**src/rtl/goroutine_host_loader.sv**
```systemverilog
// Host-side sequencer for the goroutines core: streams words into s0/s1,
// kicks a run, waits for the core to go idle and returns the a/b result pair.
module goroutine_host_loader #(
    parameter int WIDTH   = 32,
    parameter int ADDR_W  = 32,
    parameter int DEPTH   = 16,
    parameter int ARM_CYC = 4,
    parameter int TIMEOUT = 65535
) (
    input  logic              clk,
    input  logic              reset,
    input  logic              start,
    input  logic [ADDR_W-1:0] count,
    input  logic [WIDTH-1:0]  in_data,
    input  logic [1:0]        in_dst,
    input  logic              in_valid,
    output logic              in_ready,
    output logic [ADDR_W-1:0] s0_address,
    output logic              s0_we,
    output logic              s0_oe,
    output logic [WIDTH-1:0]  s0_din,
    output logic [ADDR_W-1:0] s1_address,
    output logic              s1_we,
    output logic              s1_oe,
    output logic [WIDTH-1:0]  s1_din,
    output logic              core_req,
    input  logic              core_busy,
    input  logic [WIDTH-1:0]  a_out,
    input  logic [WIDTH-1:0]  b_out,
    output logic [WIDTH-1:0]  res_a,
    output logic [WIDTH-1:0]  res_b,
    output logic              res_valid,
    output logic              busy,
    output logic              err_count,
    output logic              err_timeout
);
    typedef enum logic [2:0] {IDLE, LOAD, KICK, ARM, WAIT} state_t;

    localparam logic [ADDR_W-1:0] DEPTH_A   = ADDR_W'(DEPTH);
    localparam logic [ADDR_W-1:0] ARM_LAST  = ADDR_W'(ARM_CYC - 1);
    localparam logic [ADDR_W-1:0] WAIT_LAST = ADDR_W'(TIMEOUT - 1);
    localparam logic [ADDR_W-1:0] ONE_A     = ADDR_W'(1);

    state_t            state_q, state_d;
    logic [ADDR_W-1:0] count_q, count_d, idx_q, idx_d, cnt_q, cnt_d;
    logic              last_word;

    logic [ADDR_W-1:0] s0_address_q, s0_address_d, s1_address_q, s1_address_d;
    logic [WIDTH-1:0]  s0_din_q, s0_din_d, s1_din_q, s1_din_d;
    logic [WIDTH-1:0]  res_a_q, res_a_d, res_b_q, res_b_d;
    logic              s0_we_q, s0_we_d, s1_we_q, s1_we_d, s0_oe_q, s0_oe_d, s1_oe_q, s1_oe_d;
    logic              in_ready_q, in_ready_d, core_req_q, core_req_d;
    logic              res_valid_q, res_valid_d, busy_q, busy_d;
    logic              err_count_q, err_count_d, err_timeout_q, err_timeout_d;

    assign last_word = (idx_q == count_q - ONE_A);

    always_ff @(posedge clk) begin
        if (reset) begin
            state_q       <= IDLE;
            count_q       <= '0;
            idx_q         <= '0;
            cnt_q         <= '0;
            s0_address_q  <= '0;
            s1_address_q  <= '0;
            s0_din_q      <= '0;
            s1_din_q      <= '0;
            s0_we_q       <= 1'b0;
            s1_we_q       <= 1'b0;
            s0_oe_q       <= 1'b1;
            s1_oe_q       <= 1'b1;
            in_ready_q    <= 1'b0;
            core_req_q    <= 1'b0;
            res_a_q       <= '0;
            res_b_q       <= '0;
            res_valid_q   <= 1'b0;
            busy_q        <= 1'b0;
            err_count_q   <= 1'b0;
            err_timeout_q <= 1'b0;
        end else begin
            state_q       <= state_d;
            count_q       <= count_d;
            idx_q         <= idx_d;
            cnt_q         <= cnt_d;
            s0_address_q  <= s0_address_d;
            s1_address_q  <= s1_address_d;
            s0_din_q      <= s0_din_d;
            s1_din_q      <= s1_din_d;
            s0_we_q       <= s0_we_d;
            s1_we_q       <= s1_we_d;
            s0_oe_q       <= s0_oe_d;
            s1_oe_q       <= s1_oe_d;
            in_ready_q    <= in_ready_d;
            core_req_q    <= core_req_d;
            res_a_q       <= res_a_d;
            res_b_q       <= res_b_d;
            res_valid_q   <= res_valid_d;
            busy_q        <= busy_d;
            err_count_q   <= err_count_d;
            err_timeout_q <= err_timeout_d;
        end
    end

    // cnt_q is shared: ARM settle cycles, then WAIT timeout cycles
    always_comb begin
        state_d = state_q;
        count_d = count_q;
        idx_d   = idx_q;
        cnt_d   = cnt_q;
        case (state_q)
            IDLE: if (start) begin
                if (count == '0) begin
                    state_d = KICK;
                end else if (count <= DEPTH_A) begin
                    state_d = LOAD;
                    count_d = count;
                    idx_d   = '0;
                end
            end
            LOAD: if (in_valid && in_ready_q) begin
                idx_d = idx_q + ONE_A;
                if (last_word) state_d = KICK;
            end
            KICK: begin
                state_d = ARM;
                cnt_d   = '0;
            end
            ARM: if (core_busy) begin
                state_d = WAIT;
                cnt_d   = '0;
            end else if (cnt_q == ARM_LAST) begin
                state_d = IDLE;
            end else begin
                cnt_d = cnt_q + ONE_A;
            end
            WAIT: if (!core_busy || cnt_q == WAIT_LAST) begin
                state_d = IDLE;
            end else begin
                cnt_d = cnt_q + ONE_A;
            end
            default: state_d = IDLE;
        endcase
    end

    always_comb begin
        s0_address_d  = '0;
        s1_address_d  = '0;
        s0_din_d      = '0;
        s1_din_d      = '0;
        s0_we_d       = 1'b0;
        s1_we_d       = 1'b0;
        s0_oe_d       = 1'b1;
        s1_oe_d       = 1'b1;
        in_ready_d    = in_ready_q;
        core_req_d    = 1'b0;
        res_a_d       = res_a_q;
        res_b_d       = res_b_q;
        res_valid_d   = 1'b0;
        busy_d        = busy_q;
        err_count_d   = 1'b0;
        err_timeout_d = 1'b0;
        case (state_q)
            IDLE: if (start) begin
                if (count > DEPTH_A) begin
                    err_count_d = 1'b1;
                end else begin
                    busy_d     = 1'b1;
                    in_ready_d = (count != '0);
                end
            end
            LOAD: if (in_valid && in_ready_q) begin
                if (in_dst[0]) begin
                    s0_we_d      = 1'b1;
                    s0_address_d = idx_q;
                    s0_din_d     = in_data;
                end
                if (in_dst[1]) begin
                    s1_we_d      = 1'b1;
                    s1_address_d = idx_q;
                    s1_din_d     = in_data;
                end
                if (last_word) in_ready_d = 1'b0;
            end
            KICK: core_req_d = 1'b1;
            ARM: if (!core_busy && cnt_q == ARM_LAST) begin
                res_a_d     = a_out;
                res_b_d     = b_out;
                res_valid_d = 1'b1;
                busy_d      = 1'b0;
            end
            WAIT: if (!core_busy) begin
                res_a_d     = a_out;
                res_b_d     = b_out;
                res_valid_d = 1'b1;
                busy_d      = 1'b0;
            end else if (cnt_q == WAIT_LAST) begin
                err_timeout_d = 1'b1;
                busy_d        = 1'b0;
            end
            default: ;
        endcase
    end

    assign in_ready    = in_ready_q;
    assign s0_address  = s0_address_q;
    assign s0_we       = s0_we_q;
    assign s0_oe       = s0_oe_q;
    assign s0_din      = s0_din_q;
    assign s1_address  = s1_address_q;
    assign s1_we       = s1_we_q;
    assign s1_oe       = s1_oe_q;
    assign s1_din      = s1_din_q;
    assign core_req    = core_req_q;
    assign res_a       = res_a_q;
    assign res_b       = res_b_q;
    assign res_valid   = res_valid_q;
    assign busy        = busy_q;
    assign err_count   = err_count_q;
    assign err_timeout = err_timeout_q;
endmodule
```
**config.mk**
```make
export PLATFORM = ihp-sg13g2
export DESIGN_NAME = goroutine_host_loader
export DESIGN_NICKNAME = d
export VERILOG_FILES = /design/src/rtl/goroutine_host_loader.sv
export SDC_FILE = /design/constraint.sdc
export NUM_CORES = 1
export LEC_CHECK = 0
export ABC_AREA = 0
export BUFFER_PORTS_ARGS = -buffer_cell sg13g2_buf_2
export CORE_MARGIN = 18
export CORE_UTILIZATION = 46
export CTS_BUF_LIST = sg13g2_buf_4 sg13g2_buf_8 sg13g2_buf_16
export CTS_CLUSTER_DIAMETER = 50
export DETAILED_ROUTE_END_ITERATION = 16
export GPL_ROUTABILITY_DRIVEN = 0
export MAX_ROUTING_LAYER = Metal4
export PLACE_DENSITY = 0.71
export RECOVER_POWER = 25
export REMOVE_ABC_BUFFERS = 1
export SYNTH_ARGS = -nofsm -noshare
export SYNTH_HDL_FRONTEND = slang
export SYNTH_SLANG_ARGS = --single-unit
```
**constraint.sdc**
```tcl
create_clock -name clk -period 2.4 [get_ports clk]
set_input_delay 0.24 -clock clk [delete_from_list [all_inputs] [get_ports clk]]
set_output_delay 0.24 -clock clk [all_outputs]
set_load 0.01 [all_outputs]
```
==> impl_metrics.csv, run 1 <==
group,metric,value,unit
status,status,"finished clean",
clocking,insertion_delay,0.33,ns
clocking,cts_inserted_buffers,59,
synth,yosysSeqAreaShare,0.600,
clocking,post_cts_resize_count,0,
synth,yosysWarnings,1,
worst_setup_path,crit_top_cell,"nor2_1",
route,vias,10700,
sta,setup-violations-final,0,
grt,gr-usage-all-layers,0.126,
floorplan,start_util,0.468,
synth,synthesis.area,0.0244,mm^2
sta,setup_slack,0.328,ns
sta,hold_viol,0,
worst_setup_path,cp_max_fo,7,
hold_path,hp-class,"primary input to flop",
worst_setup_path,endpoint_kind,"flop",
clocking,cts_max_level,3,
route,dr_wl_metal4,906,um
power_and_ir_drop,p_leak,1400,nW
power_and_ir_drop,power.total,13.0,mW
worst_setup_path,critPathSlowestCell,"or4_1",
hold_path,min_from,"in_data[30]",
grt,grt_antenna_before_repair,0,
worst_setup_path,crit_path_cell_trace,"nor4_1 -> nand4_1 -> or4_1 -> nor2_1 -> nor2_1 -> nor2_1 -> buf_2 -> buf_1 -> nand2_1 -> a21oi_1",
hold_path,min_path_cells,2,
power_and_ir_drop,power-per-cell-area,399,mW/mm^2
sta,max_slew_margin,0.834,
route,antenna_left,0,
route,avgViaCountPerCell,5.15,
sta,min_period_over_period,0.863,
synth,ys.flop_type,"dfrbpq_1",
floorplan,die_w,266,um
cells_and_area,diodes,0,
cells_and_area,layout_commonest_cell,"tiehi",
worst_setup_path,required,2.60,ns
floorplan,boundaryPins,337,
route,drc,0,
cells_and_area,area_delta_synth_final,33.5,%
worst_setup_path,crit_arrival,2.27,ns
power_and_ir_drop,ir_drop,0.00588,V
worst_setup_path,regToRegStartpoint,"cnt_q[28]",
route,wl_per_cell,24.5,um
synth,synth_cell_types,34,
grt,grt_start_max_net_pins,9,
sta,fmax,483,MHz
worst_setup_path,crit_type,"flop to flop",
place,io_buffers,334,
synth,synth-xor-area-share,0.0393,
synth,synthMuxAreaShare,0.00669,
worst_setup_path,critPathLaunchType,"flop",
grt,grt_first_pass_wirelength,76.7,mm
sta,tightest_slew,0.415,ns
route,wl_metal2,26.4,mm
worst_setup_path,path_delay_family,"simple AND/OR/NAND/NOR gates",
floorplan,dieArea,0.0709,mm^2
clocking,clock_path_buffers,3,
route,wl,50.7,mm
route,first_iter_violations,424,
clocking,cts_tree,"done",
clocking,cts-root-buf,"buf_8",
worst_setup_path,r2r_cells,10,
clocking,cts_hold_buf,0,
floorplan,die_h,266,um
cells_and_area,layout-drive-gt1-share,0.156,
synth,synth-compound-area-share,0.0599,
route,wl_metal3,23.4,mm
place,pre_cts_ws,0.351,ns
route,highest_layer,"Metal4",
sta,slew_viol_final,0,
cells_and_area,fillers,2757,
floorplan,core,0.0521,mm^2
synth,synth-simple-area-share,0.245,
synth,synth_comb_area_leader,"simple AND/OR/NAND/NOR gates",
clocking,clk_pin_slew,0.03,ns
place,dpl.hpwl,40.6,mm
sta,layout_min_cycle_time,2.07,ns
floorplan,rows,60,
sta,rsz0062_at_grt,"no",
cells_and_area,seq_area,0.0146,mm^2
worst_setup_path,crit_buf_inv,2,
grt,grt_pass1_vias,11200,
flow_run,cap_violations,0,
cells_and_area,multi_input_area,0.00855,mm^2
floorplan,taps,0,
hold_path,min_to,"s0_din[30]",
sta,finClkSkew,0.0103,ns
route,firstDrtPassIters,5,
worst_setup_path,rrSetupSlack,0.33,ns
synth,synth_cells,1355,
worst_setup_path,reg2reg_to,"res_a[13]",
cells_and_area,final_cell_mix,"301 x tiehi, 299 x dfrbpq_1, 224 x buf_1",
worst_setup_path,slowest_delay,0.34,ns
grt,grt_remaining_overflow,0,
clocking,clock_sinks,299,
synth,synth_seq_cells,299,
synth,synth.avg_cell_area,18.0,um^2
cells_and_area,nNetsFinal,2168,
sta,drv_fanout,0,
clocking,cts_setup_buffers,0,
[cell type report]
type                    instances  share of cell area
inverters                      33             0.00552
flip-flops and latches        299               0.450
multi-input cells             895               0.263
tie cells                     301              0.0671
clock inverters                18             0.00429
clock buffers                  80              0.0994
repair buffers                444               0.111
[registers in the layout, summed over array words and instances, names as in the netlist, 3 cells and up]
| name | flops |
|---|---|
| count_q | 32 |
| res_a | 32 |
| s0_din | 32 |
| state_q | 3 |
| s1_din | 32 |
| cnt_q | 32 |
| s0_address | 32 |
| res_b | 32 |
| s1_address | 32 |
| idx_q | 32 |
[power breakdown]
group	switching [mW]	internal [mW]
clock network	1.77	4.31
logic	0.114	0.0644
registers	0.000147	6.75
total	1.88	11.1
[metal layers]
metal / vias up / track usage
Metal5: - / -
Metal4: 0 / 0
Metal3: 157 / 0.153
Metal2: 4674 / 0.219
Metal1: 5826 / -
[Yosys cell counts, types with 4 or more instances]
cell	count	area share
nor2b_1	16	0.0059
and4_1	8	0.0048
nand3_1	43	0.016
nand2_1	162	0.048
and3_1	10	0.0052
or2_1	13	0.0048
and2_1	163	0.061
a221oi_1	5	0.0030
mux2_1	9	0.0067
a21o_1	6	0.0031
a22oi_1	6	0.0027
a21oi_1	109	0.041
nor4_2	5	0.0045
nor2_1	91	0.027
nand2b_1	11	0.0041
xnor2_1	46	0.027
nor4_1	38	0.017
dfrbpq_1	299	0.60
o21ai_1	27	0.010
buf_2	27	0.010
or3_1	6	0.0031
buf_4	4	0.0024
buf_1	95	0.028
nor3_1	43	0.016
inv_1	33	0.0074
nand4_1	34	0.015
xor2_1	20	0.012
or4_1	7	0.0042
nand3b_1	13	0.0068
[cells by family after synthesis]
| group | Yosys count |
|---|---|
| AO/OA/AOI/OAI | 154 |
| XOR/XNOR | 66 |
| buffers and inverters | 160 |
| flip-flops | 299 |
| multiplexers | 9 |
| other | 1 |
| AND/OR/NAND/NOR | 666 |
[how the worst max path moves through the flow]
stage          cells after the start         to       from
5_1_grt                           10  res_a[13]  cnt_q[28]
3_3_place_gp                      10  idx_q[28]  count[12]
3_5_place_dp                      10  res_b[25]  cnt_q[28]
4_1_cts                           10   res_a[8]  cnt_q[28]
6_report                          10  res_a[13]  cnt_q[28]
2_1_floorplan                      8   res_a[0]  cnt_q[18]
[stage by stage]
stage	area (um^2)	cells	utilization	setup TNS [ns]	hold slack, ns
floorplan	25600	1528	-	-7.87	0.263
global placement	29400	1972	0.564	0	0.274
detailed placement	29400	1972	0.564	0	0.275
CTS	32800	2070	0.629	0	0.0218
global route	32600	2070	0.625	0	0.0105
finish	32600	2070	0.625	0	0.0623
Power figures use the tool's default switching activity.
==> run 2, diff against run 1 <==
--- a/config.mk
+++ b/config.mk
@@ -7,6 +7,7 @@
 export LEC_CHECK = 0
 export ABC_AREA = 0
 export BUFFER_PORTS_ARGS = -buffer_cell sg13g2_buf_2
+export CORE_ASPECT_RATIO = 0.7
 export CORE_MARGIN = 18
 export CORE_UTILIZATION = 46
 export CTS_BUF_LIST = sg13g2_buf_4 sg13g2_buf_8 sg13g2_buf_16
==> run 2 against run 1 <==
Net effect:
- register-to-register slack lost 0.11 ns
- clock skew shrank 0.0017 ns
- sequential share of layout area grew 1.1 points
- core utilization shrank 1.3 points
==> impl_metrics.csv, run 2 (synthesis gave the netlist of run 1 again) <==
group,metric,value,unit
clocking,clock_path_buffers,3,
floorplan,rows,50,
sta,tightest_slew,0.519,ns
worst_setup_path,slowest_delay,0.31,ns
place,io_buffers,334,
grt,gr-usage-all-layers,0.131,
grt,grt_antenna_before_repair,0,
cells_and_area,final_cells,2041,
cells_and_area,stdcell_area,0.0318,mm^2
floorplan,boundaryPins,337,
worst_setup_path,cp-startpoint,"cnt_q[18]",
grt,grt_start_max_net_pins,9,
route,antenna_left,0,
cells_and_area,diodes,0,
grt,grt_remaining_overflow,0,
floorplan,dieArea,0.0712,mm^2
worst_setup_path,r2r_cells,10,
place,dpl.hpwl,42.0,mm
clocking,cts_max_level,3,
place,dp_cells,1972,
sta,fmax,459,MHz
sta,rsz0062_at_grt,"no",
clocking,cts_inserted_buffers,50,
worst_setup_path,crit_arrival,2.36,ns
worst_setup_path,endpoint_kind,"flop",
route,drc,0,
grt,grt_pass1_vias,11500,
route,vias,10700,
worst_setup_path,crit_path_cell_trace,"nor4_1 -> nand4_1 -> or4_1 -> nand2b_1 -> a22oi_1 -> buf_1 -> buf_1 -> nor3_1 -> xnor2_1 -> nor2_1",
clocking,clk_pin_slew,0.03,ns
worst_setup_path,crit_type,"flop to flop",
cells_and_area,nNetsFinal,2159,
worst_setup_path,cp_max_fo,8,
sta,drv_fanout,0,
clocking,clock_sinks,299,
worst_setup_path,reg2reg_to,"cnt_q[18]",
sta,setup-violations-final,0,
power_and_ir_drop,power-per-cell-area,373,mW/mm^2
grt,grt_first_pass_wirelength,79.5,mm
route,firstDrtPassIters,5,
route,wl_per_cell,25.3,um
sta,finClkSkew,0.00860,ns
cells_and_area,area_delta_synth_final,30.3,%
sta,fin_setup_tns,0,ns
floorplan,start_util,0.469,
floorplan,die_w,311,um
sta,max_slew_margin,0.793,
worst_setup_path,critPathLaunchType,"flop",
sta,layout_min_cycle_time,2.18,ns
worst_setup_path,crit_top_cell,"buf_1",
worst_setup_path,crit_buf_inv,2,
power_and_ir_drop,p_leak,1440,nW
clocking,cts_hold_buf,0,
worst_setup_path,rrSetupSlack,0.22,ns
clocking,cts_tree,"done",
hold_path,hp-class,"primary input to flop",
clocking,insertion_delay,0.32,ns
worst_setup_path,endpoint,"cnt_q[18]",
power_and_ir_drop,ir_drop,0.00645,V
sta,holdWs,0.0733,ns
cells_and_area,final_cell_mix,"301 x tiehi, 299 x dfrbpq_1, 221 x buf_2",
route,avgViaCountPerCell,5.24,
floorplan,die_h,229,um
status,status,"finished clean",
worst_setup_path,required,2.59,ns
cells_and_area,layout-drive-gt1-share,0.146,
sta,slew_viol_final,0,
worst_setup_path,cp_num_cells,10,
flow_run,cap_violations,0,
worst_setup_path,critPathSlowestCell,"or4_1",
cells_and_area,layout_commonest_cell,"tiehi",
route,wl,51.7,mm
floorplan,taps,0,
worst_setup_path,path_delay_family,"simple AND/OR/NAND/NOR gates",
sta,min_period_over_period,0.908,
power_and_ir_drop,power.total,11.9,mW
clocking,cts-root-buf,"buf_8",
worst_setup_path,regToRegStartpoint,"cnt_q[18]",
place,place_area,0.0294,mm^2
sta,hold_viol,0,
route,first_iter_violations,456,
floorplan,core,0.0520,mm^2
## run 2: how the worst min path moves through the flow
stage / start / endpoint / depth (start not counted)
CTS: in_data[30] / s0_din[30] / 2
global placement: count_q[31] / count_q[31] / 1
global route: in_data[12] / s1_din[12] / 2
detailed placement: count_q[31] / count_q[31] / 1
floorplan: count_q[31] / count_q[31] / 1
finish: in_data[12] / s1_din[12] / 2
## run 2: metrics by stage
stage / setup slack [ns] / util
after floorplan: -0.123 / -
after global placement: 0.335 / 0.566
after detailed placement: 0.219 / 0.566
after CTS: 0.189 / 0.616
after global routing: 0.0270 / 0.612
final: 0.222 / 0.612
## run 2: worst reg2reg max path, delay by kind of cell, from the launching register on
kind / cells / stage delay (ns)
and+or+nand+nor: 6 / 1.08
buffers and inverters: 2 / 0.45
DFF: 1 / 0.22
AOI/OAI and AO/OA: 1 / 0.19
xor gates and xnor gates: 1 / 0.10
## run 2: routing by layer
metal,vias up,wire [um],track usage
Metal3,157,25400,0.167
Metal5,-,0,-
Metal1,5798,-,-
Metal2,4743,25400,0.213
Metal4,0,829,0.000367
## run 2: timing repair
action,in CTS,in global routing
endpoints found under the setup margin,0,8
resized for setup,0,1
setup buffers,0,0
## run 2: cell type report
type                    instances  area (um^2)
fillers                      2709        20200
flip-flops and latches        299        14600
multi-input cells             895         8550
repair buffers                444         3650
clock buffers                  62         2550
tie cells                     301         2180
inverters                      33          180
clock inverters                 7         41.7
## run 2: power breakdown
part / internal, mW / switching (mW) / total [mW]
Combinational: 0.0646 / 0.117 / 0.181
Sequential: 6.75 / 0.0000850 / 6.75
Clock: 3.38 / 1.54 / 4.92
==> run 3, diff against run 2 <==
--- a/config.mk
+++ b/config.mk
@@ -6,7 +6,7 @@
 export NUM_CORES = 1
 export LEC_CHECK = 0
 export ABC_AREA = 0
-export BUFFER_PORTS_ARGS = -buffer_cell sg13g2_buf_2
+export BUFFER_PORTS_ARGS = -buffer_cell sg13g2_buf_4
 export CORE_ASPECT_RATIO = 0.7
 export CORE_MARGIN = 18
 export CORE_UTILIZATION = 46
==> run 3 against run 2 <==
Net effect:
- non-clock buffer count is 7 lower
- clock-buffer cell count is 1 higher
- global-route usage is 0.24 points higher
- combinational power is 25% higher
- fmax is 2.6% higher
- clock skew is 0.0058 ns higher
- die area stayed put
- wire length is 1.3% higher
- critical path depth is 2 lower
- via count is 0.51% lower
- clock power is 2% higher
- core utilization is 3.0 points higher
- critical path type unchanged
- largest cell class unchanged
- largest power group unchanged
==> impl_metrics.csv, run 3 (synthesis gave the netlist of run 1 again) <==
group,metric,value,unit
clocking,cts_setup_buffers,0,
worst_setup_path,crit_top_cell,"a221oi_1",
sta,layout_min_cycle_time,2.12,ns
status,status,"finished clean",
clocking,cts-root-buf,"buf_8",
sta,max_slew_margin,0.804,
floorplan,taps,0,
route,wl,52.3,mm
clocking,clk_pin_slew,0.03,ns
route,vias,10600,
power_and_ir_drop,p_comb_frac,0.019,
clocking,insertion_delay,0.32,ns
cells_and_area,layout-drive-gt1-share,0.151,
clocking,cts_hold_buf,0,
sta,slew_viol_final,0,
cells_and_area,area_delta_synth_final,36.8,%
cells_and_area,fillers,2562,
power_and_ir_drop,p_leak,1390,nW
route,drc,0,
cells_and_area,final_cell_mix,"301 x tiehi, 299 x dfrbpq_1, 212 x buf_4",
grt,grt_antenna_before_repair,0,
power_and_ir_drop,clock_power_share,0.418,
sta,finClkSkew,0.0144,ns
floorplan,boundaryPins,337,
hold_path,min_path_cells,2,
worst_setup_path,critPathSlowestCell,"nand3_1",
worst_setup_path,endpoint_kind,"flop",
clocking,cts_inserted_buffers,52,
floorplan,core,0.0520,mm^2
cells_and_area,layout_commonest_cell,"tiehi",
grt,grt_remaining_overflow,0,
clocking,clock_path_buffers,3,
clocking,post_cts_resize_count,0,
grt,grt_pass1_vias,11500,
sta,drv_fanout,0,
worst_setup_path,critPathLaunchType,"flop",
worst_setup_path,cp_max_fo,7,
power_and_ir_drop,power-per-cell-area,359,mW/mm^2
sta,setup-violations-final,0,
floorplan,die_h,229,um
clocking,clock_sinks,299,
worst_setup_path,crit_path_cell_trace,"nor3_1 -> nand3_1 -> nor4_1 -> a21oi_1 -> a221oi_1 -> nand4_1 -> or2_1 -> a221oi_1",
cells_and_area,nNetsFinal,2154,
grt,gr-usage-all-layers,0.133,
sta,fmax,471,MHz
power_and_ir_drop,p_int,10.3,mW
route,wl_per_cell,25.7,um
sta,tightest_slew,0.490,ns
route,first_iter_violations,469,
floorplan,die_w,311,um
worst_setup_path,slowest_delay,0.37,ns
route,antenna_left,0,
clocking,cts_max_level,3,
cells_and_area,final_cells,2039,
grt,grt_first_pass_wirelength,80.2,mm
grt,grt_start_max_net_pins,9,
power_and_ir_drop,ir_drop,0.00564,V
worst_setup_path,crit_arrival,2.31,ns
place,dp_cells,1965,
route,avgViaCountPerCell,5.22,
power_and_ir_drop,p_switching,1.69,mW
flow_run,cap_violations,0,
sta,hold_viol,0,
worst_setup_path,r2r_cells,8,
sta,rsz0062_at_grt,"no",
worst_setup_path,required,2.58,ns
hold_path,hp-class,"primary input to flop",
cells_and_area,diodes,0,
power_and_ir_drop,seq_power_share,0.564,
place,dpl.hpwl,42.2,mm
route,firstDrtPassIters,6,
floorplan,start_util,0.469,
power_and_ir_drop,p_sw_frac,0.141,
sta,min_period_over_period,0.885,
power_and_ir_drop,power.total,12.0,mW
floorplan,dieArea,0.0712,mm^2
worst_setup_path,crit_type,"flop to flop",
floorplan,rows,50,
clocking,cts_tree,"done",
place,io_buffers,334,
-- run 3: cell count changes in the layout (fill, tap and decap cells not counted), moves of 3 or more --
| cell | previous run | this run |
|---|---|---|
| buf_8 | 13 | 23 |
| buf_2 | 221 | 8 |
| buf_4 | 2 | 212 |
| buf_1 | 220 | 167 |
| inv_2 | 2 | 5 |
| dlygate4sd2_1 | 0 | 40 |
-- run 3: area by class of cell --
class	instances	area, um^2	area share
multi-input cells	895	8540	0.256
repair buffers	437	5180	0.155
tie cells	301	2180	0.0654
clock inverters	11	79.8	0.00239
inverters	33	180	0.00538
flip-flops and latches	299	14600	0.439
clock buffers	63	2570	0.0771
-- run 3: critical path: cells and delay by family (launching register included) --
kind               cells  cell delay [ns]
and+or+nand+nor        5             1.36
AOI/OAI and AO/OA      3             0.42
DFF                    1             0.20
-- run 3: final timing paths --
check | startpoint | end | slack (ns)
worst min register to register | count_q[31] | count_q[31] | 0.29
worst min-delay path | in_data[0] | s0_din[0] | 0.07
worst max-delay path | count_q[0] | state_q[1] | 0.28
worst max register to register | count_q[0] | state_q[1] | 0.28
-- run 3: per-stage QoR --
stage	cell area [um^2]	hold slack, ns	setup slack, ns	setup TNS (ns)	util
2_1_floorplan	25600	0.263	-0.123	-7.87	-
3_3_place_gp	31300	0.274	0.336	0	0.603
4_1_cts	34000	0.0364	0.284	0	0.654
5_1_grt	33400	0.0197	0.0572	0	0.642
6_report	33400	0.0713	0.276	0	0.642
3_5_place_dp	31300	0.286	0.278	0	0.603
-- run 3: routing by layer --
layer | up-vias | global-route usage | wire length, um
Metal2 | 4724 | 0.218 | 25900
Metal3 | 143 | 0.170 | 25700
Metal5 | - | - | 0
Metal4 | 0 | 0 | 816
Metal1 | 5776 | - | -
-- run 3: power by group through the flow --
stage / sequential [mW] / clock (mW) / combinational (mW)
final: 6.75 / 5.00 / 0.227
after global routing: 6.75 / 5.26 / 0.251
after CTS: 6.75 / 5.07 / 0.220
after detailed placement: 6.81 / 0 / 0.219
after global placement: 6.81 / 0 / 0.217
after floorplan: 6.81 / 0 / 0.0585
